===== src/rtl/smac_ctrl_pkg.sv =====
// ----------------------------------------------------------------------------
// smac_ctrl_pkg : shared widths, counts and FSM encoding for the drain scheduler
// Revision: 1.0 - initial release
// ----------------------------------------------------------------------------
`default_nettype none

package smac_ctrl_pkg;

    localparam int N_REQ = 4;
    localparam int CNT_W = 8;

    typedef enum logic [1:0] {
        IDLE  = 2'd0,
        RUN   = 2'd1,
        FLUSH = 2'd2,
        DONE  = 2'd3
    } state_t;

    // Accumulator result width: row-sum growth plus product and operand-count growth.
    function automatic int dw_calc(input int m, input int pa, input int pw, input int mno);
        return $clog2(m) + pa + pw + $clog2(mno) + 1;
    endfunction

endpackage

`default_nettype wire


===== src/rtl/rr_arb4.sv =====
// ----------------------------------------------------------------------------
// rr_arb4 : combinational 4-way round-robin arbiter, search starts after last_idx
// Revision: 1.0 - initial release
// ----------------------------------------------------------------------------
`default_nettype none

module rr_arb4 (
    input  logic [3:0] eligible,
    input  logic [1:0] last_idx,
    output logic       grant_valid,
    output logic [1:0] grant_idx
);

    logic [1:0] w_cand;

    always_comb begin
        grant_valid = 1'b0;
        grant_idx   = last_idx;
        w_cand      = last_idx;
        for (int k = 1; k <= 4; k++) begin
            w_cand = last_idx + 2'(k);
            if (!grant_valid && eligible[w_cand]) begin
                grant_valid = 1'b1;
                grant_idx   = w_cand;
            end
        end
    end

endmodule

`default_nettype wire


===== src/rtl/ac_drain_sched.sv =====
// ----------------------------------------------------------------------------
// ac_drain_sched : drains finished accumulator results into a one-entry output
//                  register, round-robin across four requesters, per frame.
// Revision: 1.0 - initial release
// ----------------------------------------------------------------------------
`default_nettype none

module ac_drain_sched
    import smac_ctrl_pkg::*;
#(
    parameter int M   = 16,
    parameter int PA  = 8,
    parameter int PW  = 4,
    parameter int MNO = 288,
    parameter int DW  = dw_calc(M, PA, PW, MNO)
) (
    input  logic             clk,
    input  logic             rst,
    input  logic             start,
    input  logic [CNT_W-1:0] n_results,
    input  logic [N_REQ-1:0] req,
    input  logic [DW-1:0]    acc_in0,
    input  logic [DW-1:0]    acc_in1,
    input  logic [DW-1:0]    acc_in2,
    input  logic [DW-1:0]    acc_in3,
    input  logic             out_ready,
    output logic [1:0]       sel_w_en,
    output logic [N_REQ-1:0] ack,
    output logic             out_valid,
    output logic [DW-1:0]    out_data,
    output logic             busy,
    output logic             done
);

    state_t           r_state;
    state_t           w_state_nxt;
    logic [CNT_W-1:0] r_remaining;
    logic [1:0]       r_last_idx;
    logic [1:0]       r_sel;
    logic [N_REQ-1:0] r_ack;
    logic             r_out_valid;
    logic [DW-1:0]    r_out_data;
    logic             r_busy;
    logic             r_done;

    logic [DW-1:0]    w_acc [N_REQ];
    logic             w_xfer;
    logic             w_free;
    logic [N_REQ-1:0] w_eligible;
    logic             w_gv;
    logic [1:0]       w_gidx;
    logic             w_grant;

    assign w_acc[0] = acc_in0;
    assign w_acc[1] = acc_in1;
    assign w_acc[2] = acc_in2;
    assign w_acc[3] = acc_in3;

    assign w_xfer     = r_out_valid & out_ready;
    assign w_free     = ~r_out_valid | w_xfer;
    // A requester acked this cycle still shows req high; mask it to avoid a double grant.
    assign w_eligible = req & ~r_ack;
    assign w_grant    = (r_state == RUN) && w_free && w_gv;

    rr_arb4 u_arb (
        .eligible    (w_eligible),
        .last_idx    (r_last_idx),
        .grant_valid (w_gv),
        .grant_idx   (w_gidx)
    );

    always_ff @(posedge clk) begin
        if (rst) r_state <= IDLE;
        else     r_state <= w_state_nxt;
    end

    always_comb begin
        w_state_nxt = r_state;
        case (r_state)
            IDLE:    if (start && (n_results != '0)) w_state_nxt = RUN;
            RUN:     if (w_grant && (r_remaining == CNT_W'(1))) w_state_nxt = FLUSH;
            FLUSH:   if (w_xfer) w_state_nxt = DONE;
            DONE:    w_state_nxt = IDLE;
            default: w_state_nxt = IDLE;
        endcase
    end

    always_ff @(posedge clk) begin
        if (rst) begin
            r_remaining <= '0;
            r_last_idx  <= 2'd3;
            r_sel       <= '0;
            r_ack       <= '0;
            r_out_valid <= 1'b0;
            r_out_data  <= '0;
            r_busy      <= 1'b0;
            r_done      <= 1'b0;
        end else begin
            r_done <= 1'b0;
            case (r_state)
                IDLE: begin
                    r_ack <= '0;
                    if (start) begin
                        if (n_results != '0) begin
                            r_remaining <= n_results;
                            r_busy      <= 1'b1;
                        end else begin
                            r_done <= 1'b1;
                        end
                    end
                end
                RUN: begin
                    if (w_grant) begin
                        r_out_data  <= w_acc[w_gidx];
                        r_sel       <= w_gidx;
                        r_out_valid <= 1'b1;
                        r_ack       <= N_REQ'(1) << w_gidx;
                        r_last_idx  <= w_gidx;
                        r_remaining <= r_remaining - CNT_W'(1);
                    end else begin
                        if (w_xfer) r_out_valid <= 1'b0;
                        r_ack <= '0;
                    end
                end
                FLUSH: begin
                    r_ack <= '0;
                    if (w_xfer) begin
                        r_out_valid <= 1'b0;
                        r_done      <= 1'b1;
                    end
                end
                DONE: begin
                    r_ack  <= '0;
                    r_busy <= 1'b0;
                end
                default: r_ack <= '0;
            endcase
        end
    end

    assign sel_w_en  = r_sel;
    assign ack       = r_ack;
    assign out_valid = r_out_valid;
    assign out_data  = r_out_data;
    assign busy      = r_busy;
    assign done      = r_done;

endmodule

`default_nettype wire


===== config.mk =====
export PLATFORM = ihp-sg13g2
export DESIGN_NAME = ac_drain_sched
export DESIGN_NICKNAME = d
export VERILOG_FILES = /design/src/rtl/smac_ctrl_pkg.sv /design/src/rtl/rr_arb4.sv /design/src/rtl/ac_drain_sched.sv
export SDC_FILE = /design/constraint.sdc
export NUM_CORES = 1
export LEC_CHECK = 0
export BUFFER_PORTS_ARGS = -buffer_cell sg13g2_buf_2
export CORE_MARGIN = 20
export CORE_UTILIZATION = 26
export DETAILED_ROUTE_END_ITERATION = 6
export GPL_TIMING_DRIVEN = 0
export PLACE_DENSITY_LB_ADDON = 0.3
export SLEW_MARGIN = 20
export SYNTH_ARGS = -nofsm -noshare
export SYNTH_HDL_FRONTEND = slang
export SYNTH_SLANG_ARGS = --single-unit
export TNS_END_PERCENT = 1

===== constraint.sdc =====
create_clock -name clk -period 1.7 [get_ports clk]
set_input_delay 0.34 -clock clk [delete_from_list [all_inputs] [get_ports clk]]
set_output_delay 0.34 -clock clk [all_outputs]
set_load 0.02 [all_outputs]

==> results_dict.tcl, run 1 <==
set metrics [dict create \
    outcome "finished clean" \
    timing.hold.worst_path_depth 2 \
    detailed_route_iter0_violations 149 \
    synth.avg_cell_area_um2 13.8 \
    critical-path-max-stage-delay_ns 0.20 \
    max_freq_mhz 634 \
    post-dp-hpwl_mm 17.9 \
    die_y_extent_um 203 \
    nFillCells 1778 \
    comb_power_share_pct 50.1 \
    netSwitchingFraction_pct 34.5 \
    netlist_top_cells_count "sg13g2_o21ai_1 (72), sg13g2_a21oi_1 (67), sg13g2_inv_1 (58)" \
    clk_latency_ns 0.18 \
    layout_worst_path_cycle_share_pct 92.8 \
    number_of_standard_cells_in_the_final_layout_excluding_fillers 756 \
    synth_seq_area_share_pct 33.2 \
    cts_made_buffers 9 \
    cap_viol_max_count 0 \
    floorplan.die.width_um 203 \
    ir_worst_vdd_mv 3.26 \
    drv_fanout 0 \
    detail_route.first_pass.iterations 4 \
    dominantRegCellSynth "sg13g2_dfrbpq_1" \
    holdCritPathClass "reg -> reg" \
    synthesis.area_um2 6930 \
    crit_path_start_kind "flip-flop" \
    routed_wl_mm 21.3 \
    drc_errors 0 \
    syn_to_final_growth_pct 34.1 \
    yosys_warnings 1 \
    static-leakage-power_nw 1080 \
    netlist_top_cells_area "sg13g2_dfrbpq_1 (33%), sg13g2_and3_1 (9.7%), sg13g2_o21ai_1 (9.4%)" \
    grt_util_all_layers_pct 6.85 \
    layout-drive-gt1-share_pct 30.7 \
    ctsRootBufferMaster "sg13g2_buf_8" \
    worstPathRequired_ns 1.75 \
    timing.critical_path.arrival_ns 1.62 \
    sequentialPowerShare_pct 37.7 \
    holdBufCountCts 0 \
    yosysMostFrequentCell "sg13g2_o21ai_1" \
    globalplace.congestion 0.592 \
    via_count 4154 \
    finalWorstPathRequiredPeriod_ns 1.58 \
    layout.cell_area.non_filler_um2 9290 \
    boundaryPins 155 \
    power_share_of_the_clock_group_pct 12.2 \
    ys_types 36 \
    cell_type_of_the_slowest_stage_on_the_worst_timing_path "sg13g2_dfrbpq_2" \
    grt_pass1_wl_mm 31.5 \
    grt-ovfl-total 0 \
    cts.htree.levels 3 \
    setup_repair_after_global_routing_missed_its_margin "true" \
    synthDominantCellAreaShare_pct 33.2 \
    register_to_register_path_depth 11 \
    timing.final.max_slew_violations 0 \
    setup_viol 0 \
    starting_density_pct 26.8 \
    nets 877 \
    placed_area_um2 8950 \
    number_of_antenna_violations_at_the_first_check_in_global_routing 0 \
    clock_path_buffers 2 \
    cts.sink_count 47 \
    switching_power_mw 1.96 \
    worstMarginPinSlew_ns 0.282 \
    first_global_vias 4447 \
    n_antenna_cell 0 \
    n_tap_cell 0 \
    final_util_pct 36.0 \
    power_density_nw_per_um2 612 \
    wl_per_cell_um 28.1 \
    maximum_number_of_pins_on_one_net_before_global_route_repair 9 \
    setup.worst_path.end_class "flip-flop" \
    clk_pin_slew_ns 0.03 \
    vias_per_cell 5.49 \
    core-area_um2 25800 \
    ant_nets 0 \
    internal_power_mw 3.72 \
    synth_area_leader_cell "sg13g2_dfrbpq_1" \
    worstSetupPathType "reg -> reg" \
    finClkSkew_ns 0.00557 \
    postSynthRegisterBits 47 \
    synthesized_instance_count 502 \
    place.port_buffers 154 \
    totalPowerFinal_mw 5.68 \
    max_slew_margin_vs_limit_pct 88.8 \
    final_hold_viol_count 0 \
    tritoncts_clock_tree "built" \
    placement_rows 42 \
    crit_path_frequent_cell "sg13g2_buf_8" \
    placed_cells_incl_taps 742 \
    die-area_um2 41300 \
    worstPathCellList "buf_16 -> buf_4 -> nor2_2 -> a22oi_1 -> buf_8 -> buf_2 -> buf_8 -> buf_1 -> a21oi_1 -> o21ai_1 -> nand3_1" \
    fin_setup_tns_ns 0 \
    critPathMaxFanout 8 \
]
[path summary, 6_finish.rpt]
| path | start | end | slack, ns |
|---|---|---|---|
| setup / recovery | r_last_idx[1] | out_data[11] | 0.12 |
| hold / removal | busy | busy | 0.30 |
| setup reg to reg | r_last_idx[1] | out_data[11] | 0.12 |
| hold reg to reg | busy | busy | 0.30 |
[critical path: cells and delay by family (launching register included)]
kind | cells | cell delay (ns)
AND/OR/NAND/NOR | 2 | 0.15
AO/OA/AOI/OAI | 3 | 0.41
flip-flops | 1 | 0.20
buffers and inverters | 6 | 0.69
[power groups by stage]
stage | sequential [mW] | combinational [mW] | clock [mW]
2_1_floorplan | 2.27 | 1.74 | 0
3_3_place_gp | 2.15 | 2.61 | 0
3_5_place_dp | 2.16 | 2.76 | 0
4_1_cts | 2.14 | 2.82 | 0.729
5_1_grt | 2.17 | 3.12 | 0.768
6_report | 2.14 | 2.84 | 0.694
[kinds of logic (layout without fill, tap and decap cells)]
logic type      count (synthesis)  count (layout)  synth area share, %
other cells                     1              47                0.105
simple gates                  195             195                 28.8
buf+inv                       105             313                 16.6
compound gates                149             149                 20.0
mux                             5               5                 1.31
flops                          47              47                 33.2
[flip-flops by register name, summed over array words and instances, names as in the netlist]
signal and flops:
ack 4, r_last_idx 2, sel_w_en 2, r_state 2
out_valid 1, done 1, r_remaining 8, out_data 26
busy 1
[cells in the final DEF, fill, tap and decap left out, types with 6 or more instances in the layout]
cell type        synthesis  final
sg13g2_buf_2             8    175
sg13g2_tiehi             1     47
sg13g2_dfrbpq_1         47     46
sg13g2_nand3_1          55     55
sg13g2_buf_4             8     11
sg13g2_a22oi_1           6      6
sg13g2_nor2_1           24     23
sg13g2_and3_1           53     53
sg13g2_o21ai_1          72     72
sg13g2_a21oi_1          67     66
sg13g2_inv_1            58     58
sg13g2_nand2_1           7      7
sg13g2_nor3_1           12     12
sg13g2_and2_1            6      6
sg13g2_buf_1             8     34
sg13g2_nand2b_1         11     11
sg13g2_buf_8            15     26
[final cells by class]
class / count / area, µm² / share of cell area (%)
Inverter: 59 / 325 / 3.50
Buffer: 46 / 844 / 9.08
Clock buffer: 9 / 212 / 2.29
Clock inverter: 1 / 5.44 / 0.0586
Sequential cell: 47 / 2300 / 24.8
Timing Repair Buffer: 198 / 1780 / 19.1
Multi-Input combinational cell: 349 / 3480 / 37.5
Tie cell: 47 / 341 / 3.67
[per-stage QoR]
| stage | worst slack, ns | hold WS (ns) |
|---|---|---|
| floorplan | 0.345 | 0.286 |
| global placement | 0.0670 | 0.295 |
| detailed placement | -0.399 | 0.293 |
| CTS | -0.0143 | 0.305 |
| global route | -0.0133 | 0.327 |
| finish | 0.123 | 0.299 |
[timing repair]
action,4_1_cts,5_1_grt
setup endpoints to repair,32,38
gates resized for setup,14,16
pin swaps,3,5
setup buffers,3,1
[layer usage]
| layer | vias up | routed length (µm) | global-route usage, % |
|---|---|---|---|
| Metal1 | 2227 | - | - |
| Metal2 | 1859 | 10600 | 15.9 |
| Metal3 | 68 | 10100 | 11.9 |
| Metal4 | 0 | 501 | 0.0637 |
| Metal5 | - | 0 | 0 |
Note: power is estimated with default switching activity, not from simulation.
==> run 2, diff against run 1 <==
--- a/config.mk
+++ b/config.mk
@@ -5,10 +5,10 @@
 export SDC_FILE = /design/constraint.sdc
 export NUM_CORES = 1
 export LEC_CHECK = 0
-export BUFFER_PORTS_ARGS = -buffer_cell sg13g2_buf_2
 export CORE_MARGIN = 20
-export CORE_UTILIZATION = 26
+export CORE_UTILIZATION = 27
 export DETAILED_ROUTE_END_ITERATION = 6
+export DONT_BUFFER_PORTS = 1
 export GPL_TIMING_DRIVEN = 0
 export PLACE_DENSITY_LB_ADDON = 0.3
 export SLEW_MARGIN = 20
==> constraint.sdc (replaced) <==
create_clock -name clk -period 1.8 [get_ports clk]
set_input_delay 0.36 -clock clk [delete_from_list [all_inputs] [get_ports clk]]
set_output_delay 0.36 -clock clk [all_outputs]
set_load 0.02 [all_outputs]
==> run 2 against run 1 <==
  * Non-clock buffer count down 156
  * Critical path depth down 1
  * Core utilization down 4.3 points
  * Worst hold slack better by 0.019 ns
  * Critical endpoint is now out_data[4]
  * Flip-flop and latch count unchanged
  * Final area down 16%
  * Combinational power down 21%
  * Sequential share of layout area up 4.5 points
  * Maximum frequency down 4.8%
  * Register-to-register slack better by 0.02 ns
  * Power down 9.7%
==> results_dict.tcl, run 2 (synthesis gave the netlist of run 1 again) <==
set metrics [dict create \
    grt_pass1_wl_mm 30.0 \
    routed_wl_mm 20.8 \
    worstPathRequired_ns 1.86 \
    boundaryPins 155 \
    die_y_extent_um 200 \
    clk_latency_ns 0.19 \
    floorplan.die.width_um 200 \
    n_tap_cell 0 \
    power_density_nw_per_um2 654 \
    place.port_buffers 0 \
    grt_util_all_layers_pct 7.01 \
    finalWorstPathRequiredPeriod_ns 1.66 \
    maximum_number_of_pins_on_one_net_before_global_route_repair 11 \
    outcome "finished clean" \
    finClkSkew_ns 0.00843 \
    timing.final.max_slew_violations 0 \
    grt-ovfl-total 0 \
    cell_type_of_the_slowest_stage_on_the_worst_timing_path "sg13g2_dfrbpq_1" \
    post-dp-hpwl_mm 17.6 \
    number_of_flip_flops_under_the_largest_register_name 26 \
    crit_buf_inv 5 \
    timing.critical_path.arrival_ns 1.72 \
    detailed_route_iter0_violations 263 \
    critPathMaxFanout 8 \
    critical-path-max-stage-delay_ns 0.21 \
    static-leakage-power_nw 1090 \
    crit_path_start_kind "flip-flop" \
    ir_worst_vdd_mv 12.8 \
    starting_density_pct 28.0 \
    crit_path_frequent_cell "sg13g2_buf_16" \
    holdCritPathClass "in -> reg" \
    cts.htree.levels 3 \
    final_util_pct 31.7 \
    wl_per_cell_um 34.6 \
    tritoncts_clock_tree "built" \
    cts_made_buffers 9 \
    setup.worst_path.end_class "flip-flop" \
    cts.sink_count 47 \
    worstSetupPathType "reg -> reg" \
    layout-drive-gt1-share_pct 11.5 \
    max_slew_margin_vs_limit_pct 87.8 \
    die-area_um2 40100 \
    drc_errors 0 \
    placement_rows 41 \
    ant_nets 0 \
    syn_to_final_growth_pct 13.3 \
    clock_path_buffers 2 \
    via_count 3804 \
    cap_viol_max_count 0 \
    number_of_antenna_violations_at_the_first_check_in_global_routing 0 \
    max_freq_mhz 604 \
    vias_per_cell 6.34 \
    drv_fanout 0 \
    worstPathCellList "buf_16 -> buf_2 -> mux2_1 -> a221oi_1 -> and3_1 -> buf_8 -> buf_16 -> buf_1 -> o21ai_1 -> nand3_1" \
    first_global_vias 3859 \
    nFillCells 1712 \
    n_antenna_cell 0 \
    mostFrequentLayoutCell "sg13g2_o21ai_1" \
    ctsRootBufferMaster "sg13g2_buf_8" \
    setup_viol 0 \
    critical-path-top-delay-family "buffers and inverters" \
    layout_worst_path_cycle_share_pct 92.0 \
    clk_pin_slew_ns 0.04 \
    globalplace.congestion 0.608 \
    totalPowerFinal_mw 5.13 \
    most-common-layout-cells "sg13g2_o21ai_1 (72), sg13g2_a21oi_1 (67), sg13g2_inv_1 (58), sg13g2_nand3_1 (55), sg13g2_and3_1 (53)" \
    worstMarginPinSlew_ns 0.306 \
    detail_route.first_pass.iterations 4 \
    nets 721 \
    setup_repair_after_global_routing_missed_its_margin "false" \
    core-area_um2 24800 \
    final_hold_viol_count 0 \
]
==> run 2: final timing paths <==
check | startpoint | endpoint | slack (ns) | depth (start not counted)
worst min-delay path | start | done | 0.32 | 2
worst min register to register | r_remaining[7] | r_remaining[7] | 0.32 | 2
worst max-delay path | r_last_idx[1] | out_data[4] | 0.14 | 10
worst max register to register | r_last_idx[1] | out_data[4] | 0.14 | 10
==> run 2: stage by stage <==
| step | setup WS [ns] | area (µm²) | instances | setup TNS [ns] | hold WS (ns) |
|---|---|---|---|---|---|
| after detailed placement | -0.256 | 7540 | 586 | -4.43 | 0.315 |
| after floorplan | 0.425 | 7260 | 548 | 0 | 0.286 |
| after CTS | 0.00132 | 7790 | 597 | 0 | 0.300 |
| final | 0.144 | 7840 | 600 | 0 | 0.318 |
| after global routing | 0.00779 | 7840 | 600 | 0 | 0.291 |
| after global placement | 0.143 | 7260 | 548 | 0 | 0.299 |
==> run 2: worst register-to-register path, delay by kind of cell (launching register included) <==
kind | cells | stage delay [ns]
buffers and inverters | 5 | 0.58
flip-flops | 1 | 0.21
AO/OA/AOI/OAI | 2 | 0.29
AND/OR/NAND/NOR | 2 | 0.25
multiplexers | 1 | 0.20
==> run 2: area by class of cell <==
cell class              count  area, µm²  share of cell area (%)
multi-input cells         349       3470                    44.3
clock inverters             1       5.44                  0.0694
inverters                  59        325                    4.14
flip-flops and latches     47       2300                    29.4
tie cells                  47        341                    4.35
clock buffers               9        212                    2.71
plain buffers              46        844                    10.8
repair buffers             42        343                    4.37
==> run 2: metal layers <==
layer	up-vias	wire, µm	GRT usage, %
Metal1	1923	-	-
Metal2	1731	10600	17.5
Metal3	146	9360	11.2
Metal4	4	840	0
Metal5	-	6	0
==> run 2: timing repair <==
item / 4_1_cts / 5_1_grt
pin swaps: 1 / 3
cloned: 0 / 0
setup buffers: 1 / 1
hold buffers: 0 / 0
resized for setup: 9 / 10
setup endpoints to repair: 27 / 27
==> run 2: where the power goes <==
part | internal (mW) | switching (mW)
sequential | 1.89 | 0.325
clock | 0.369 | 0.289
combinational | 1.05 | 1.20
==> run 3, diff against run 2 <==
--- a/config.mk
+++ b/config.mk
@@ -5,11 +5,10 @@
 export SDC_FILE = /design/constraint.sdc
 export NUM_CORES = 1
 export LEC_CHECK = 0
-export CORE_MARGIN = 20
+export CORE_MARGIN = 17
 export CORE_UTILIZATION = 27
 export DETAILED_ROUTE_END_ITERATION = 6
 export DONT_BUFFER_PORTS = 1
-export GPL_TIMING_DRIVEN = 0
 export PLACE_DENSITY_LB_ADDON = 0.3
 export SLEW_MARGIN = 20
 export SYNTH_ARGS = -nofsm -noshare
==> run 3 against run 2 <==
  * Flip-flop and latch count unchanged
  * Critical endpoint is now out_data[6]
  * Global-route usage shrank 0.81 points
  * Via count is 4.4% lower
==> results_dict.tcl, run 3 (synthesis gave the netlist of run 1 again) <==
set metrics [dict create \
    worst_hold_startpoint "rst" \
    netSwitchingFraction_pct 35.1 \
    place.port_buffers 0 \
    setup.worst_path.end_class "flip-flop" \
    max_slew_margin_vs_limit_pct 89.1 \
    worst_reg2reg_endpoint "out_data[6]" \
    boundaryPins 155 \
    nets 704 \
    internal_power_mw 2.99 \
    cts.htree.levels 3 \
    pre_cts_ws_ns 0.131 \
    clk_pin_slew_ns 0.03 \
    starting_density_pct 28.0 \
    worstPathRequired_ns 1.85 \
    post-dp-hpwl_mm 14.7 \
    static-leakage-power_nw 1120 \
    number_of_antenna_violations_at_the_first_check_in_global_routing 0 \
    vias_per_cell 6.24 \
    mostFrequentLayoutCell "sg13g2_o21ai_1" \
    globalplace.congestion 0.595 \
    layout.cell_area.non_filler_um2 7230 \
    die-area_um2 37700 \
    sequentialPowerShare_pct 48.5 \
    core-area_um2 24800 \
    rr_startpoint "ack[3]" \
    detail_route.first_pass.iterations 4 \
    metal4RoutedLength_um 305 \
    cap_viol_max_count 0 \
    worstMarginPinSlew_ns 0.274 \
    layout-drive-gt1-share_pct 5.15 \
    timing.critical_path.arrival_ns 1.57 \
    timing.hold.worst_path_depth 1 \
    post_cts_resize_count 0 \
    grt_pass1_wl_mm 25.9 \
    ant_nets 0 \
    ctsRootBufferMaster "sg13g2_buf_8" \
    worstSetupPathType "reg -> reg" \
    switching_power_mw 1.62 \
    clk_latency_ns 0.18 \
    placed_area_um2 7020 \
    power_density_nw_per_um2 637 \
    outcome "finished clean" \
    metal2_length_mm 8.71 \
    first_global_vias 3697 \
    finalWorstPathRequiredPeriod_ns 1.52 \
    syn_to_final_growth_pct 4.45 \
    final_hold_viol_count 0 \
    holdPathEnd "out_valid" \
    timing.final.max_slew_violations 0 \
    drv_fanout 0 \
    holdBufCountCts 0 \
    n_tap_cell 0 \
    detailed_route_iter0_violations 221 \
    max_freq_mhz 659 \
    routed_wl_mm 17.4 \
    ir_worst_vdd_mv 5.35 \
    tritoncts_clock_tree "built" \
    most-common-layout-cells "sg13g2_o21ai_1 (72), sg13g2_a21oi_1 (67), sg13g2_buf_1 (61), sg13g2_inv_1 (59), sg13g2_nand3_1 (55)" \
    drc_errors 0 \
    maximum_number_of_pins_on_one_net_before_global_route_repair 21 \
    power_share_of_the_clock_group_pct 13.9 \
    placement_rows 41 \
    die_y_extent_um 194 \
    cts_made_buffers 9 \
    comb_power_share_pct 37.6 \
    setup_viol 0 \
    reg2reg_slack_ns 0.28 \
    cts.sink_count 47 \
    clock_path_buffers 2 \
    holdCritPathClass "in -> reg" \
    finClkSkew_ns 0.00245 \
    floorplan.die.width_um 194 \
    setup_repair_after_global_routing_missed_its_margin "false" \
    grt-ovfl-total 0 \
    register_to_register_path_depth 10 \
    crit_path_start_kind "flip-flop" \
    critPathMaxFanout 8 \
    number_of_flip_flops_under_the_largest_register_name 26 \
    via_count 3638 \
    n_antenna_cell 0 \
    dr_wl_metal3_mm 8.34 \
    postLayoutSetupSlackWorst_ns 0.282 \
    grt_util_all_layers_pct 6.19 \
    wl_per_cell_um 29.8 \
    layout_worst_path_cycle_share_pct 84.4 \
    fin_setup_tns_ns 0 \
    number_of_buffers_inserted_by_post_cts_setup_repair 0 \
]
[run 3: how the worst max path moves through the flow]
stage                start           end  slack, ns
global placement    req[0]  out_data[13]       0.16
CTS                 ack[0]  out_data[13]       0.25
floorplan           req[1]   out_data[0]       0.43
finish              ack[3]   out_data[6]       0.28
detailed placement  req[0]  out_data[13]       0.13
global route        ack[0]  out_data[13]       0.11
[run 3: power groups by stage]
stage / Combinational (mW) / Sequential (mW) / Clock (mW)
floorplan: 1.64 / 2.14 / 0
global placement: 1.69 / 2.26 / 0
detailed placement: 1.73 / 2.27 / 0
CTS: 1.73 / 2.25 / 0.673
global route: 1.95 / 2.28 / 0.720
finish: 1.73 / 2.24 / 0.640
[run 3: area by class of cell]
| cell class | instances | area (µm²) |
|---|---|---|
| fill | 1706 | 17500 |
| multi-input combinational | 349 | 3470 |
| sequential | 47 | 2300 |
| timing repair buffer | 71 | 582 |
| tie | 47 | 341 |
| inverter | 59 | 323 |
| clock buffer | 9 | 212 |
| clock inverter | 1 | 5.44 |
[run 3: critical path, stage by stage, from the launching register on]
cell and delay [ns]:
sg13g2_dfrbpq_1 0.26, sg13g2_nand2b_2 0.16, sg13g2_nand2_1 0.06, sg13g2_a22oi_1 0.12, sg13g2_buf_8 0.12, sg13g2_buf_2 0.13
sg13g2_buf_1 0.15, sg13g2_buf_1 0.12, sg13g2_a21oi_1 0.07, sg13g2_o21ai_1 0.10, sg13g2_nand3_1 0.10
[run 3: stage by stage]
| stage | hold WS (ns) | power, mW | cells | util [%] |
|---|---|---|---|---|
| after global placement | 0.294 | 3.95 | 573 | 28.3 |
| after detailed placement | 0.300 | 3.99 | 573 | 28.3 |
| after global routing | 0.216 | 4.96 | 583 | 29.2 |
| after CTS | 0.228 | 4.66 | 583 | 29.2 |
| after floorplan | 0.286 | 3.79 | 548 | - |
| final | 0.237 | 4.61 | 583 | 29.2 |
[run 3: layer usage]
layer,up-vias,part of all wire [%],GRT usage (%)
Metal1,1880,-,-
Metal3,65,48,10.7
Metal5,-,0,0
Metal4,0,1.8,0
Metal2,1693,50,14.4
